File: src/rtl/rv_mem_pkg.sv
// Shared load/store constants, LSU state encoding and request legality check.
package rv_mem_pkg;

    // RV32I load/store funct3 encodings
    localparam logic [2:0] F3_B  = 3'b000;
    localparam logic [2:0] F3_H  = 3'b001;
    localparam logic [2:0] F3_W  = 3'b010;
    localparam logic [2:0] F3_BU = 3'b100;
    localparam logic [2:0] F3_HU = 3'b101;

    // LSU state encoding
    localparam int unsigned ST_W = 3;
    localparam logic [ST_W-1:0] S_IDLE   = 3'd0;
    localparam logic [ST_W-1:0] S_LD     = 3'd1;
    localparam logic [ST_W-1:0] S_RMW_RD = 3'd2;
    localparam logic [ST_W-1:0] S_WR     = 3'd3;
    localparam logic [ST_W-1:0] S_DONE   = 3'd4;

    // 1 when the request is misaligned or uses an illegal funct3
    function automatic logic req_bad(input logic we, input logic [2:0] f3,
                                     input logic [1:0] lo);
        logic bad;
        bad = 1'b1;
        if (we) begin
            case (f3)
                F3_B:    bad = 1'b0;
                F3_H:    bad = lo[0];
                F3_W:    bad = |lo;
                default: bad = 1'b1;
            endcase
        end else begin
            case (f3)
                F3_B, F3_BU: bad = 1'b0;
                F3_H, F3_HU: bad = lo[0];
                F3_W:        bad = |lo;
                default:     bad = 1'b1;
            endcase
        end
        return bad;
    endfunction

endpackage

File: src/rtl/lsu_align.sv
// Lane extraction / extension for loads and lane merge for sub-word stores.
module lsu_align
    import rv_mem_pkg::*;
(
    input  logic [2:0]  funct3,
    input  logic [1:0]  addr_lo,
    input  logic [31:0] rdata,
    input  logic [31:0] wdata,
    output logic [31:0] load_ext,
    output logic [31:0] store_merged
);

    logic [7:0]  byte_sel;
    logic [15:0] half_sel;

    // Pick the addressed lane (little-endian) and extend it
    always_comb begin
        byte_sel = rdata[{addr_lo, 3'b000} +: 8];
        half_sel = addr_lo[1] ? rdata[31:16] : rdata[15:0];
        case (funct3)
            F3_B:    load_ext = {{24{byte_sel[7]}}, byte_sel};
            F3_BU:   load_ext = {24'd0, byte_sel};
            F3_H:    load_ext = {{16{half_sel[15]}}, half_sel};
            F3_HU:   load_ext = {16'd0, half_sel};
            default: load_ext = rdata;
        endcase
    end

    // Replace the addressed lane of the current word with the store operand
    always_comb begin
        store_merged = rdata;
        case (funct3)
            F3_B:    store_merged[{addr_lo, 3'b000} +: 8]   = wdata[7:0];
            F3_H:    store_merged[{addr_lo[1], 4'b0000} +: 16] = wdata[15:0];
            default: store_merged = wdata;
        endcase
    end

endmodule

File: src/rtl/lsu_rmw.sv
// Load/store unit for a word-only memory; sub-word stores become read-modify-write.
module lsu_rmw
    import rv_mem_pkg::*;
#(
    parameter int unsigned ADDR_W = 16,
    parameter int unsigned XLEN   = 32
) (
    input  logic              clk,
    input  logic              rst,
    input  logic              req,
    input  logic              req_we,
    input  logic [2:0]        funct3,
    input  logic [XLEN-1:0]   byte_addr,
    input  logic [XLEN-1:0]   store_data,
    output logic              ready,
    output logic              done,
    output logic              err,
    output logic [XLEN-1:0]   load_data,
    output logic              mem_we,
    output logic [ADDR_W-1:0] mem_addr,
    output logic [XLEN-1:0]   mem_wdata,
    input  logic [XLEN-1:0]   mem_rdata
);

    localparam int unsigned BA_W = ADDR_W + 2;

    logic [ST_W-1:0] state;
    logic [ST_W-1:0] state_nxt;
    logic [2:0]      f3_q;
    logic [BA_W-1:0] addr_q;
    logic [XLEN-1:0] sdata_q;
    logic [XLEN-1:0] merge_q;
    logic            err_q;
    logic [XLEN-1:0] load_ext;
    logic [XLEN-1:0] store_merged;
    logic            req_err;
    logic            unused_addr_hi;

    assign unused_addr_hi = ^byte_addr[XLEN-1:BA_W];
    assign req_err        = req_bad(req_we, funct3, byte_addr[1:0]);

    lsu_align u_align (
        .funct3       (f3_q),
        .addr_lo      (addr_q[1:0]),
        .rdata        (mem_rdata),
        .wdata        (sdata_q),
        .load_ext     (load_ext),
        .store_merged (store_merged)
    );

    // State register
    always_ff @(posedge clk or posedge rst) begin
        if (rst) state <= S_IDLE;
        else     state <= state_nxt;
    end

    // Next-state decode
    always_comb begin
        state_nxt = state;
        case (state)
            S_IDLE: begin
                if (req) begin
                    if (req_err)             state_nxt = S_DONE;
                    else if (!req_we)        state_nxt = S_LD;
                    else if (funct3 == F3_W) state_nxt = S_WR;
                    else                     state_nxt = S_RMW_RD;
                end
            end
            S_LD:     state_nxt = S_DONE;
            S_RMW_RD: state_nxt = S_WR;
            S_WR:     state_nxt = S_DONE;
            S_DONE:   state_nxt = S_IDLE;
            default:  state_nxt = S_IDLE;
        endcase
    end

    // Request latch, load result and merge register
    always_ff @(posedge clk or posedge rst) begin
        if (rst) begin
            f3_q      <= 3'd0;
            addr_q    <= '0;
            sdata_q   <= '0;
            merge_q   <= '0;
            err_q     <= 1'b0;
            load_data <= '0;
        end else begin
            case (state)
                S_IDLE: begin
                    if (req) begin
                        f3_q    <= funct3;
                        addr_q  <= byte_addr[BA_W-1:0];
                        sdata_q <= store_data;
                        // SW writes the operand directly; SB/SH overwrite this in RMW_RD
                        merge_q <= store_data;
                        err_q   <= req_err;
                    end
                end
                S_LD:     load_data <= load_ext;
                S_RMW_RD: merge_q   <= store_merged;
                default:  ;
            endcase
        end
    end

    // Outputs decoded from registered state
    always_comb begin
        ready     = (state == S_IDLE);
        done      = (state == S_DONE);
        err       = (state == S_DONE) && err_q;
        mem_we    = (state == S_WR);
        mem_addr  = addr_q[BA_W-1:2];
        mem_wdata = merge_q;
    end

endmodule
File: config.mk
export PLATFORM = ihp-sg13g2
export DESIGN_NAME = lsu_rmw
export DESIGN_NICKNAME = d
export VERILOG_FILES = /design/src/rtl/rv_mem_pkg.sv /design/src/rtl/lsu_align.sv /design/src/rtl/lsu_rmw.sv
export SDC_FILE = /design/constraint.sdc
export NUM_CORES = 1
export LEC_CHECK = 0
export ABC_AREA = 1
export CAP_MARGIN = 0
export CELL_PAD_IN_SITES_DETAIL_PLACEMENT = 0
export CELL_PAD_IN_SITES_GLOBAL_PLACEMENT = 1
export CORE_AREA = 22 22 194 197
export CTS_BUF_LIST = sg13g2_buf_8
export DETAILED_ROUTE_END_ITERATION = 8
export DIE_AREA = 0 0 216 219
export DONT_BUFFER_PORTS = 1
export PLACE_DENSITY = 0.77
export SYNTH_ARGS = -nofsm -noshare
export SYNTH_HDL_FRONTEND = slang
export SYNTH_SLANG_ARGS = --single-unit
export TNS_END_PERCENT = 30
File: constraint.sdc
create_clock -name clk -period 2.7 [get_ports clk]
set_clock_uncertainty 0.15 [all_clocks]
set_input_delay 0.27 -clock clk [delete_from_list [all_inputs] [get_ports clk]]
set_output_delay 0.27 -clock clk [all_outputs]
set_load 0.1 [all_outputs]
File: ihp-sg13g2_excerpts/config.mk
# Some lines of ihp-sg13g2/config.mk
# A value set with ?= is a default, which the design's own settings replace.
export DONT_USE_CELLS += \
sg13g2_lgcp_1 \
sg13g2_sighold \
sg13g2_slgcp_1 \
sg13g2_dfrbp_2
export CORE_MARGIN ?= 17.5
export PLACE_DENSITY ?= 0.65
export MIN_ROUTING_LAYER    ?= Metal2
export MAX_ROUTING_LAYER    ?= Metal5
File: ihp-sg13g2_excerpts/tech.lef
# Some lines of ihp-sg13g2/lef/sg13g2_tech.lef
LAYER Metal2
  TYPE ROUTING ;
  DIRECTION VERTICAL ;
  PITCH 0.48 ;
  WIDTH 0.20 ;
END Metal2
LAYER Metal3
  TYPE ROUTING ;
  DIRECTION HORIZONTAL ;
  PITCH 0.42 ;
  WIDTH 0.20 ;
END Metal3
LAYER Metal4
  TYPE ROUTING ;
  DIRECTION VERTICAL ;
  PITCH 0.48 ;
  WIDTH 0.20 ;
END Metal4
LAYER Metal5
  TYPE ROUTING ;
  DIRECTION HORIZONTAL ;
  PITCH 0.42 ;
  WIDTH 0.20 ;
END Metal5
# Some lines of ihp-sg13g2/lef/sg13g2_stdcell.lef
SITE CoreSite
  CLASS CORE ;
  SIZE 0.48 BY 3.78 ;
END CoreSite
File: ihp-sg13g2_excerpts/setRC.tcl
# Some lines of ihp-sg13g2/setRC.tcl
# kohm/um and pF/um, for estimates until the routed wires are extracted.
set_layer_rc -layer Metal2 -resistance 2.53519E-03 -capacitance 1.69121E-04
set_layer_rc -layer Metal3 -resistance 1.54329E-03 -capacitance 1.82832E-04
set_layer_rc -layer Metal4 -resistance 6.31424E-04 -capacitance 1.66454E-04
set_layer_rc -layer Metal5 -resistance 6.84051E-04 -capacitance 8.57431E-05
set_wire_rc -signal -resistance 2.07259E-03 -capacitance 1.73072E-04
set_wire_rc -clock -resistance 2.48603E-03 -capacitance 1.44812E-04
File: ihp-sg13g2_excerpts/cells.lib
/* Parts of the Liberty data used for synthesis and timing (excerpt, values as in the source). It
   holds, for a selection of cell families, the type with the most total area after synthesis of the
   first run. Some cells of the worst setup path after synthesis of the first run are included.
   Delay tables are given for some arcs of that path, cut to the rows and columns near its slews and
   loads. Everything else is left out. */
/* ihp-sg13g2/lib/sg13g2_stdcell_typ_1p20V_25C.lib */
library (sg13g2_stdcell_typ_1p20V_25C) {
  delay_model : table_lookup;
  capacitive_load_unit (1,pf);
  leakage_power_unit : "1pW";
  time_unit : "1ns";
  voltage_unit : "1V";
  nom_temperature : 25;
  nom_voltage : 1.2;
  operating_conditions (sg13g2_stdcell_typ_1p20V_25C) {
    process : 1;
    temperature : 25;
    voltage : 1.2;
  }
  lu_table_template (TIMING_DELAY_7x7ds1) {
    variable_1 : input_net_transition;
    variable_2 : total_output_net_capacitance;
  }
  cell (sg13g2_and2_1) {
    area : 9.072;
    pin (X) {
      direction : "output";
      function : "(A*B)";
      max_capacitance : 0.3;
      timing () {
        related_pin : "A";
        timing_sense : positive_unate;
        timing_type : combinational;
        cell_rise (TIMING_DELAY_7x7ds1) {
          index_1 ("1.263, 2.5074");
          index_2 ("0.0648, 0.108");
          values ( \
            "0.4522, 0.570777", \
            "0.550556, 0.670703" \
          );
        }
      }
    }
    pin (A) {
      direction : "input";
      capacitance : 0.00254256;
    }
    pin (B) {
      direction : "input";
      capacitance : 0.00253612;
    }
  }
  cell (sg13g2_dfrbpq_1) {
    area : 48.9888;
    cell_leakage_power : 510.516;
    pin (Q) {
      direction : "output";
      function : "IQ";
      max_capacitance : 0.3;
      timing () {
        related_pin : "CLK";
        timing_sense : non_unate;
        timing_type : rising_edge;
        cell_rise (TIMING_DELAY_7x7ds1) {
          index_1 ("0.0186, 0.0966");
          index_2 ("0.001, 0.0234, 0.039");
          values ( \
            "0.156312, 0.221556, 0.264872", \
            "0.193883, 0.259702, 0.303134" \
          );
        }
      }
    }
    pin (CLK) {
      direction : "input";
      capacitance : 0.00276968;
    }
    pin (D) {
      direction : "input";
      capacitance : 0.00141962;
    }
    pin (RESET_B) {
      direction : "input";
      capacitance : 0.00508666;
    }
    ff (IQ,IQN) {
      clear : "RESET_B'";
      clocked_on : "CLK";
      next_state : "D";
    }
  }
  cell (sg13g2_inv_1) {
    area : 5.4432;
    pin (Y) {
      direction : "output";
      function : "!(A)";
      max_capacitance : 0.3;
      timing () {
        related_pin : "A";
        timing_sense : negative_unate;
        timing_type : combinational;
        cell_fall (TIMING_DELAY_7x7ds1) {
          index_1 ("0.0186, 0.0966");
          index_2 ("0.001, 0.0234");
          values ( \
            "0.0198838, 0.0721482", \
            "0.0396842, 0.11785" \
          );
        }
      }
    }
    pin (A) {
      direction : "input";
      capacitance : 0.00286745;
    }
  }
  cell (sg13g2_nand2_1) {
    area : 7.2576;
    cell_leakage_power : 81.2456;
    pin (Y) {
      direction : "output";
      function : "!(A*B)";
      max_capacitance : 0.3;
    }
    pin (A) {
      direction : "input";
      capacitance : 0.00288593;
    }
    pin (B) {
      direction : "input";
      capacitance : 0.00297812;
    }
  }
  cell (sg13g2_nor3_1) {
    area : 9.072;
    pin (Y) {
      direction : "output";
      function : "!(A+B+C)";
      max_capacitance : 0.3;
      timing () {
        related_pin : "C";
        timing_sense : negative_unate;
        timing_type : combinational;
        cell_rise (TIMING_DELAY_7x7ds1) {
          index_1 ("0.0186, 0.0966");
          index_2 ("0.0648, 0.108, 0.18");
          values ( \
            "0.618077, 0.995398, 1.62475", \
            "0.648649, 1.02742, 1.6559" \
          );
        }
      }
    }
    pin (A) {
      direction : "input";
      capacitance : 0.00301098;
    }
    pin (B) {
      direction : "input";
      capacitance : 0.00302226;
    }
    pin (C) {
      direction : "input";
      capacitance : 0.00289876;
    }
  }
  cell (sg13g2_o21ai_1) {
    area : 9.072;
    cell_leakage_power : 126.64;
    pin (Y) {
      direction : "output";
      function : "!((A1+A2)*B1)";
      max_capacitance : 0.3;
    }
    pin (A1) {
      direction : "input";
      capacitance : 0.00337155;
    }
    pin (A2) {
      direction : "input";
      capacitance : 0.0033406;
    }
    pin (B1) {
      direction : "input";
      capacitance : 0.00320963;
    }
  }
}
* Use of the excerpt's cells after synthesis of the first run
Instances and area:
- dfrbpq_1 | number 121, total area 5927.6 um2
- nand2_1 | number 282, total area 2046.6 um2
- o21ai_1 | number 72, total area 653.2 um2
- inv_1 | number 63, total area 342.9 um2
- nor3_1 | number 16, total area 145.2 um2
- and2_1 | number 1, total area 9.1 um2
- types not in the excerpt (19) | number 354, total area 3731.0 um2
- all cells | number 909, total area 12855.6 um2

* Slew, load and delay along the worst setup path after synthesis of the first run
No wires, ideal clock.
Start of the path: path kind reg2out, launch clock arrival 0.0000 ns
Arcs:
- dfrbpq_1 | timing arc CLK to Q, transitions rise to rise, slew at the input 0.0000 ns, load capacitance 0.0117 pF, arc delay 0.1784 ns
- inv_1 | timing arc A to Y, transitions rise to fall, slew at the input 0.0581 ns, load capacitance 0.0057 pF, arc delay 0.0435 ns
- nor3_1 | timing arc C to Y, transitions fall to rise, slew at the input 0.0312 ns, load capacitance 0.1025 pF, arc delay 0.9529 ns
- and2_1 | timing arc A to X, transitions rise to rise, slew at the input 1.2770 ns, load capacitance 0.1000 pF, arc delay 0.5499 ns
End of the path: arrival time 1.7247 ns, required time 2.2800 ns, slack 0.5553 ns

==> results.toml, run 1 <==
[timing]
fin_tns_setup_ns = 0
clock.fmax_mhz = 570.6
hold_viol = 0
finalSetupViolCount = 0
post-route-min-period_ns = 1.753
relSlewSlack_pct = 81.33
hold_ws_ns = 0.03573
drv_fanout = 1
finalCritPeriodShare_pct = 64.91
finalMaxSlewViolations = 0
rsz0062_at_grt = "false"
tightestPinTransition_ns = 0.4682

[clock_network]
htree_levels = 5
cts_hold_buf = 56
cts_num_sinks = 121
cts_resized = 0
cts_buffers = 49
cts_setup_buffers = 0
clock-root-buffer = "buf_8"
clkLatencyLatePin_ns = 0.31
cts_tree = "built"
clk_path_buf_depth = 3
cts.clk_slew.worst_paths_ns = 0.02

[critical_path]
path_max_fanout = 7
required_ns = 2.73
path_cells = "buf_1 -> nor2_2 -> nand2_2 -> inv_4 -> buf_1 -> buf_1 -> buf_1 -> buf_1 -> nand2_1 -> nand3_1 -> nand2_1 -> nand2_1"
worst_r2r_startpoint = "f3_q[1]"
cp-startpoint = "f3_q[1]"
crit_path_frequent_cell = "buf_1"
cp-start-kind = "flip-flop"
crit_type = "flip-flop to flip-flop"
reg2reg_setup_slack_ns = 0.95
worstRegToRegCells = 12
slowest_delay_ns = 0.19
worstPathArrival_ns = 1.78
critPathTopFamily = "buffers and inverters"
regToRegEndpoint = "mem_wdata[23]"
crit_slowest_cell = "dfrbpq_1"
cp-end-kind = "flip-flop"
worst-path-buf-inv = 6

[floorplan]
pin_count = 187
coreArea_um2 = 29880
n_tap_cell = 0
start_util_pct = 43.03
die_w_um = 216
placement_rows = 46
die_h_um = 219
dieArea_um2 = 47300

[global_route]
grt_pass1_vias = 6606
grt_usage_pct = 9.230
grt_pass1_wl_um = 48740
antenna_found_initial = 0
grt_overflow_total = 0
grt_start_max_net_pins = 17

[pwr]
finalPower_mw = 10.68
power_density_nw_per_um2 = 713.0
max-vdd-ir-drop_mv = 16.18
p_leak_nw = 1014

[drt]
routed_wirelength_um = 32520
firstDrtPassIters = 4
dr_wl_metal3_um = 15710
drt_iter0_markers = 321
wl_metal4_um = 908
top_layer = "Metal4"
via_count = 6369
viasPerCell = 6.048
metal2_length_um = 15910
ant_nets = 0
wire_per_inst_um = 30.88
drc = 0

[logic_synthesis]
synth_most_common_cell = "nand2_1"
ys_seq_elements = 121
seq_area_frac_synth_pct = 46.11
synthTopCellsByCount = "nand2_1 (282), dfrbpq_1 (121), o21ai_1 (72)"
syn-cell-area_um2 = 12860
synth_top_area_cell = "dfrbpq_1"
synthCells = 909
yosysWarnings = 1
synth.area.top_cells = "dfrbpq_1 (46%), nand2_1 (16%), o21ai_1 (5.1%)"
synthDistinctLibCells = 25
avgSynthCellArea_um2 = 14.14
synth_top_area_share_pct = 46.11
synth_nets = 1012
synth_ff_type = "dfrbpq_1"

[job]
max_cap_violations = 0

[status]
violations = "fanout limit"
outcome = "complete, but fails checks"

[finish]
fin_util_pct = 50.13
regArea_um2 = 5928
multiInputGateArea_um2 = 5810
drive_gt1_share_pct = 9.497
n_antenna_cell = 0
n_fill_cell = 1792
final_cells = 1053
syn_to_final_growth_pct = 16.51
fin_nets = 1151

[placement]
gp_congestion = 0.5458
port_buffers = 0
dp_cells = 941
dp_hpwl_um = 26070

[min_path]
hold_path_depth = 4
min-delay-start = "mem_rdata[6]"
hp-class = "primary input to flip-flop"
holdPathEnd = "load_data[6]"
-- worst reg2reg max path, stage by stage (launching register included) --
cell and delay [ns]:
dfrbpq_1 0.19, buf_1 0.17, nor2_2 0.16, nand2_2 0.10, inv_4 0.06, buf_1 0.11
buf_1 0.13, buf_1 0.14, buf_1 0.15, nand2_1 0.08, nand3_1 0.04, nand2_1 0.07
nand2_1 0.05
-- flip-flops by register name, summed over array words and instances, names as in the netlist --
signal / flops
err_q: 1
addr_q: 18
state: 3
f3_q: 3
sdata_q: 32
load_data: 32
mem_wdata: 32
-- how the worst max path moves through the flow --
stage,endpoint,slack [ns],depth (start not counted)
2_1_floorplan,err,0.56,3
3_3_place_gp,addr_q[2],1.0,7
3_5_place_dp,mem_wdata[23],0.97,12
4_1_cts,mem_wdata[23],0.99,12
5_1_grt,mem_wdata[31],0.81,10
6_report,mem_wdata[23],0.95,12
-- layout make-up --
cell class                 count  share of cell area, %
multi-input combinational    652                  38.78
sequential                   121                  39.57
inverter                      70                  2.762
clock buffer                  49                  7.716
timing repair buffer         154                  10.91
clock inverter                 7                 0.2544
-- cell families after synthesis --
family                 Yosys count  synth area share [%]
and+or+nand+nor                476                 29.94
AOI/OAI and AO/OA              143                 10.59
buffers and inverters          136                 8.708
DFF                            121                 46.11
muxes                           33                 4.658
-- where the power goes --
group          internal (mW)  switching [mW]
Combinational           1.08            1.60
Sequential              3.65            2.41
Clock                   1.33           0.615
-- cells in the final DEF (no fill, tap or decap), types with 8 or more instances in the layout --
cell type / n
buf_8: 49
nor2b_1: 18
o21ai_1: 72
nor2_1: 41
a21oi_1: 37
nor2b_2: 21
nor3_1: 16
a22oi_1: 33
dfrbpq_1: 121
nand2_2: 8
nand3_1: 62
nand2b_1: 16
nor2_2: 10
inv_1: 69
dlygate4sd3_1: 56
nand2_1: 282
mux2_1: 33
buf_1: 96
-- metal layers --
metal / track usage, % / up-vias
Metal4: 0.06606 / 0
Metal2: 21.82 / 2928
Metal3: 15.73 / 120
Metal5: 0 / -
Metal1: - / 3321
-- metrics by stage --
step	setup slack, ns	cell area (um^2)
final	0.9473	14980
after floorplan	0.5553	12860
after global placement	0.9967	12870
after global routing	0.8064	14980
after detailed placement	0.9743	12870
after CTS	0.9861	14980
No activity file was read; power rests on OpenSTA's default activity.
==> inputs of run 2 (changes only) <==
==> constraint.sdc (replaced) <==
create_clock -name clk -period 1.5 [get_ports clk]
set_clock_uncertainty 0.15 [all_clocks]
set_input_delay 0.15 -clock clk [delete_from_list [all_inputs] [get_ports clk]]
set_output_delay 0.15 -clock clk [all_outputs]
set_load 0.1 [all_outputs]
==> run 2 against run 1 <==
The run still ends with fanout limit unresolved. Global-route usage increased by 0.51 points. First-iteration DRC count decreased by 19%. Sequential power increased by 19%. Critical path depth decreased by 6. Critical endpoint is now addr_q[10]. Largest power group is now combinational logic.
==> results.toml, run 2 (synthesis gave the netlist of run 1 again) <==
[critical_path]
cp-start-kind = "flip-flop"
crit_type = "flip-flop to flip-flop"
required_ns = 1.53
worstPathArrival_ns = 1.44
worst_r2r_startpoint = "state[0]"
path_max_fanout = 8
cp-startpoint = "state[0]"
cp-end-kind = "flip-flop"

[floorplan]
dieArea_um2 = 47300
die_w_um = 216
start_util_pct = 43.03
pin_count = 187
die_h_um = 219
coreArea_um2 = 29880
n_tap_cell = 0
placement_rows = 46

[pwr]
power_density_nw_per_um2 = 1220
max-vdd-ir-drop_mv = 27.93
p_leak_nw = 941.1

[finish]
mostFrequentLayoutCells = "nand2_1 (282), buf_1 (175), dfrbpq_1 (121)"
layout_commonest_cell = "nand2_1"
n_antenna_cell = 0
final_cell_area_um2 = 16470
fin_nets = 1289
drive_gt1_share_pct = 10.58
final_cells = 1191
syn_to_final_growth_pct = 28.08

[clock_network]
cts.clk_slew.worst_paths_ns = 0.02
clock-root-buffer = "buf_8"
clk_path_buf_depth = 3
clkLatencyLatePin_ns = 0.31
cts_buffers = 49
cts_num_sinks = 121
htree_levels = 5
cts_tree = "built"

[timing]
drv_fanout = 1
finalSetupViolCount = 0
finalCritPeriodShare_pct = 93.81
hold_viol = 0
rsz0062_at_grt = "false"
clock.fmax_mhz = 710.7
post-route-min-period_ns = 1.407
finalMaxSlewViolations = 0
relSlewSlack_pct = 82.02
hold_ws_ns = 0.008833
tightestPinTransition_ns = 0.4508
fin_ws_ns = 0.09291

[min_path]
min-delay-start = "funct3[1]"
hp-class = "primary input to flip-flop"

[status]
violations = "fanout limit"
outcome = "complete, but fails checks"

[global_route]
grt_pass1_vias = 7300
grt_overflow_total = 0
grt_start_max_net_pins = 17
grt_pass1_wl_um = 51650
grt_usage_pct = 9.745
antenna_found_initial = 0

[drt]
drt_iter0_markers = 261
ant_nets = 0
wl_metal4_um = 1590
routed_wirelength_um = 34300
dr_wl_metal3_um = 16180
via_count = 6902
drc = 0
metal2_length_um = 16510
viasPerCell = 5.795
wire_per_inst_um = 28.80
firstDrtPassIters = 5

[placement]
dp_cells = 1045
port_buffers = 0
dp_hpwl_um = 26630
place_ws_ns = 0.08989
placed_cell_area_um2 = 13800
gp_congestion = 0.5603

[job]
max_cap_violations = 0
[run 2: cell types whose count changed in the layout (fill, tap and decap cells not counted), sizes merged]
cell / before / now
buf: 147 / 251
dlygate4sd3: 56 / 90
[run 2: power by group]
group | internal, mW | switching, mW
logic | 2.54 | 6.79
registers | 6.56 | 0.657
clock network | 2.40 | 1.15
total | 11.5 | 8.60
[run 2: per-stage QoR]
step / utilization [%] / setup TNS, ns / power [mW]
2_1_floorplan: - / -0.01946 / 14.54
6_report: 55.11 / 0 / 20.09
4_1_cts: 55.06 / 0 / 20.14
3_3_place_gp: 46.20 / 0 / 16.30
5_1_grt: 55.11 / 0 / 21.12
3_5_place_dp: 46.20 / 0 / 16.37
[run 2: worst paths after layout]
check | endpoint | slack, ns | depth (start not counted)
setup / recovery | addr_q[10] | 0.09 | 6
hold / removal | state[0] | 0.009 | 6
setup reg to reg | addr_q[10] | 0.09 | 6
hold reg to reg | mem_wdata[6] | 0.14 | 2
max in group asynchronous | sdata_q[6] | 0.43 | 4
min in group asynchronous | sdata_q[10] | 0.39 | 3
[run 2: routing by layer]
| layer | GRT usage, % | up-vias | part of all wire (%) |
|---|---|---|---|
| Metal5 | 0 | - | 0.073 |
| Metal2 | 22.78 | 3136 | 48 |
| Metal4 | 0.7455 | 5 | 4.6 |
| Metal3 | 16.29 | 165 | 47 |
| Metal1 | - | 3596 | - |
[run 2: area by class of cell]
cell class	count	area [um^2]
fill	1730	13410
sequential	121	5928
multi-input combinational	652	5817
timing repair buffer	292	3112
clock buffer	49	1156
inverter	70	417.3
clock inverter	7	38.10
[run 2: worst max-delay path, cell delays in order, from the launching register on]
cell	delay, ns
dfrbpq_1	0.20
nor2_2	0.10
nand2_1	0.10
nor2b_2	0.17
buf_8	0.14
buf_1	0.21
mux2_1	0.22
[run 2: repair_timing]
action                                 CTS  global route
hold buffers                            89             1
resized for setup                        0             0
endpoints found under the hold margin  139             1
setup buffers                            0             0
==> inputs of run 3 (changes only) <==
--- a/config.mk
+++ b/config.mk
@@ -9,10 +9,10 @@
 export CAP_MARGIN = 0
 export CELL_PAD_IN_SITES_DETAIL_PLACEMENT = 0
 export CELL_PAD_IN_SITES_GLOBAL_PLACEMENT = 1
-export CORE_AREA = 22 22 194 197
+export CORE_AREA = 17 17 189 192
 export CTS_BUF_LIST = sg13g2_buf_8
 export DETAILED_ROUTE_END_ITERATION = 8
-export DIE_AREA = 0 0 216 219
+export DIE_AREA = 0 0 206 209
 export DONT_BUFFER_PORTS = 1
 export PLACE_DENSITY = 0.77
 export SYNTH_ARGS = -nofsm -noshare
==> run 3 against run 2 <==
Power fell by 0.24%. Die area fell by 9.0%. Largest power group unchanged. Hold slack improved by 0.0048 ns. Fmax fell by 0.98%. Critical path depth rose by 1. Global-route usage rose by 0.55 points. Cell area fell by 0.29%. The flow still finishes with violations (fanout limit). First-iteration DRC count rose by 26%.
==> results.toml, run 3 (synthesis gave the netlist of run 1 again) <==
[critical_path]
reg2reg_setup_slack_ns = 0.08
worst_r2r_startpoint = "state[1]"
path_cells = "nor2_1 -> nand2_1 -> buf_1 -> buf_1 -> buf_1 -> nand2b_1 -> nor2b_2"
path_max_fanout = 8
cp-start-kind = "flip-flop"
crit_slowest_cell = "dfrbpq_1"
crit_path_frequent_cell = "buf_1"
worstPathArrival_ns = 1.46
slowest_delay_ns = 0.20
worstRegToRegCells = 7
regToRegEndpoint = "load_data[18]"
required_ns = 1.54
worst-path-buf-inv = 3
cp-end-kind = "flip-flop"
critPathTopFamily = "buffers and inverters"
crit_type = "flip-flop to flip-flop"

[min_path]
min-delay-start = "mem_rdata[28]"
hold_path_depth = 6
holdPathEnd = "mem_wdata[28]"
hp-class = "primary input to flip-flop"

[timing]
drv_fanout = 1
tightestPinTransition_ns = 0.4443
hold_viol = 0
rsz0062_at_grt = "false"
clock.fmax_mhz = 703.7
post-route-min-period_ns = 1.421
hold_ws_ns = 0.01365
finalSetupViolCount = 0
fin_ws_ns = 0.07896
finalMaxSlewViolations = 0
relSlewSlack_pct = 82.28
fin_tns_setup_ns = 0
finalCritPeriodShare_pct = 94.74

[clock_network]
clock-root-buffer = "buf_8"
cts_tree = "built"
htree_levels = 5
cts_num_sinks = 121
clk_path_buf_depth = 3
clkLatencyLatePin_ns = 0.30
cts.clk_slew.worst_paths_ns = 0.02
cts_buffers = 49

[finish]
final_cell_area_um2 = 16420
n_fill_cell = 1679
fin_nets = 1284
fin_util_pct = 56.33
layout_commonest_cell = "nand2_1"
syn_to_final_growth_pct = 27.72
mostFrequentLayoutCells = "nand2_1 (282), buf_1 (161), dfrbpq_1 (121)"
n_antenna_cell = 0
drive_gt1_share_pct = 11.47
final_cells = 1186

[floorplan]
n_tap_cell = 0
start_util_pct = 44.11
die_w_um = 206
pin_count = 187
dieArea_um2 = 43050
coreArea_um2 = 29150
die_h_um = 209
placement_rows = 45

[pwr]
power_density_nw_per_um2 = 1221
finalPower_mw = 20.04
max-vdd-ir-drop_mv = 16.76
p_leak_nw = 898.7

[global_route]
grt_start_max_net_pins = 17
antenna_found_initial = 1
grt_pass1_wl_um = 50160
grt_overflow_total = 0
grt_usage_pct = 10.30
grt_pass1_vias = 7149

[job]
max_cap_violations = 0

[drt]
firstDrtPassIters = 5
drc = 0
viasPerCell = 5.747
ant_nets = 0
routed_wirelength_um = 33660
drt_iter0_markers = 330
wire_per_inst_um = 28.38
via_count = 6816

[placement]
placed_cell_area_um2 = 13730
dp_cells = 1038
gp_congestion = 0.5311
place_ws_ns = 0.06667
port_buffers = 0
dp_hpwl_um = 25620

[status]
violations = "fanout limit"
outcome = "complete, but fails checks"
-- run 3: cell types whose count changed in the layout (fill, tap and decap cells not counted) --
cell | before | now
buf_1 | 175 | 161
buf_2 | 17 | 29
buf_4 | 2 | 1
buf_8 | 57 | 56
dlygate4sd3_1 | 90 | 89
-- run 3: worst max path at each step --
stage,start,to,depth (start not counted)
3_3_place_gp,addr_q[1],mem_wdata[24],8
4_1_cts,state[0],mem_wdata[5],9
5_1_grt,addr_q[1],load_data[5],6
3_5_place_dp,state[0],mem_wdata[5],9
2_1_floorplan,state[2],err,3
6_report,state[1],load_data[18],7
-- run 3: layer usage --
metal | routed length (um) | part of all wire [%] | GRT usage (%) | vias up
Metal5 | 0 | 0 | 0 | -
Metal4 | 1465 | 4.4 | 0.6949 | 0
Metal3 | 16390 | 49 | 17.99 | 155
Metal2 | 15810 | 47 | 22.97 | 3083
Metal1 | - | - | - | 3578
-- run 3: worst register-to-register path, stage by stage, from the launching register on --
cell and delay, ns:
dfrbpq_1 0.20, nor2_1 0.10, nand2_1 0.17, buf_1 0.19
buf_1 0.18, buf_1 0.14, nand2b_1 0.07, nor2b_2 0.11
-- run 3: area by class of cell --
| cell class | instances | area (um^2) | share of cell area (%) |
|---|---|---|---|
| clock buffer | 49 | 1156 | 7.039 |
| clock inverter | 7 | 38.10 | 0.2320 |
| inverter | 70 | 417.3 | 2.541 |
| multi-input combinational | 652 | 5817 | 35.43 |
| sequential | 121 | 5928 | 36.10 |
| timing repair buffer | 287 | 3065 | 18.66 |
-- run 3: report_power, final --
part / internal [mW] / switching, mW / total [mW]
logic: 2.55 / 6.73 / 9.28
registers: 6.56 / 0.688 / 7.25
clock network: 2.40 / 1.12 / 3.52
-- run 3: timing repair --
| item | 4_1_cts | 5_1_grt |
|---|---|---|
| hold buffers | 89 | 0 |
| setup buffers | 0 | 3 |
| setup endpoints to repair | 0 | 8 |
| gates resized for setup | 0 | 1 |
| endpoints found under the hold margin | 124 | 0 |
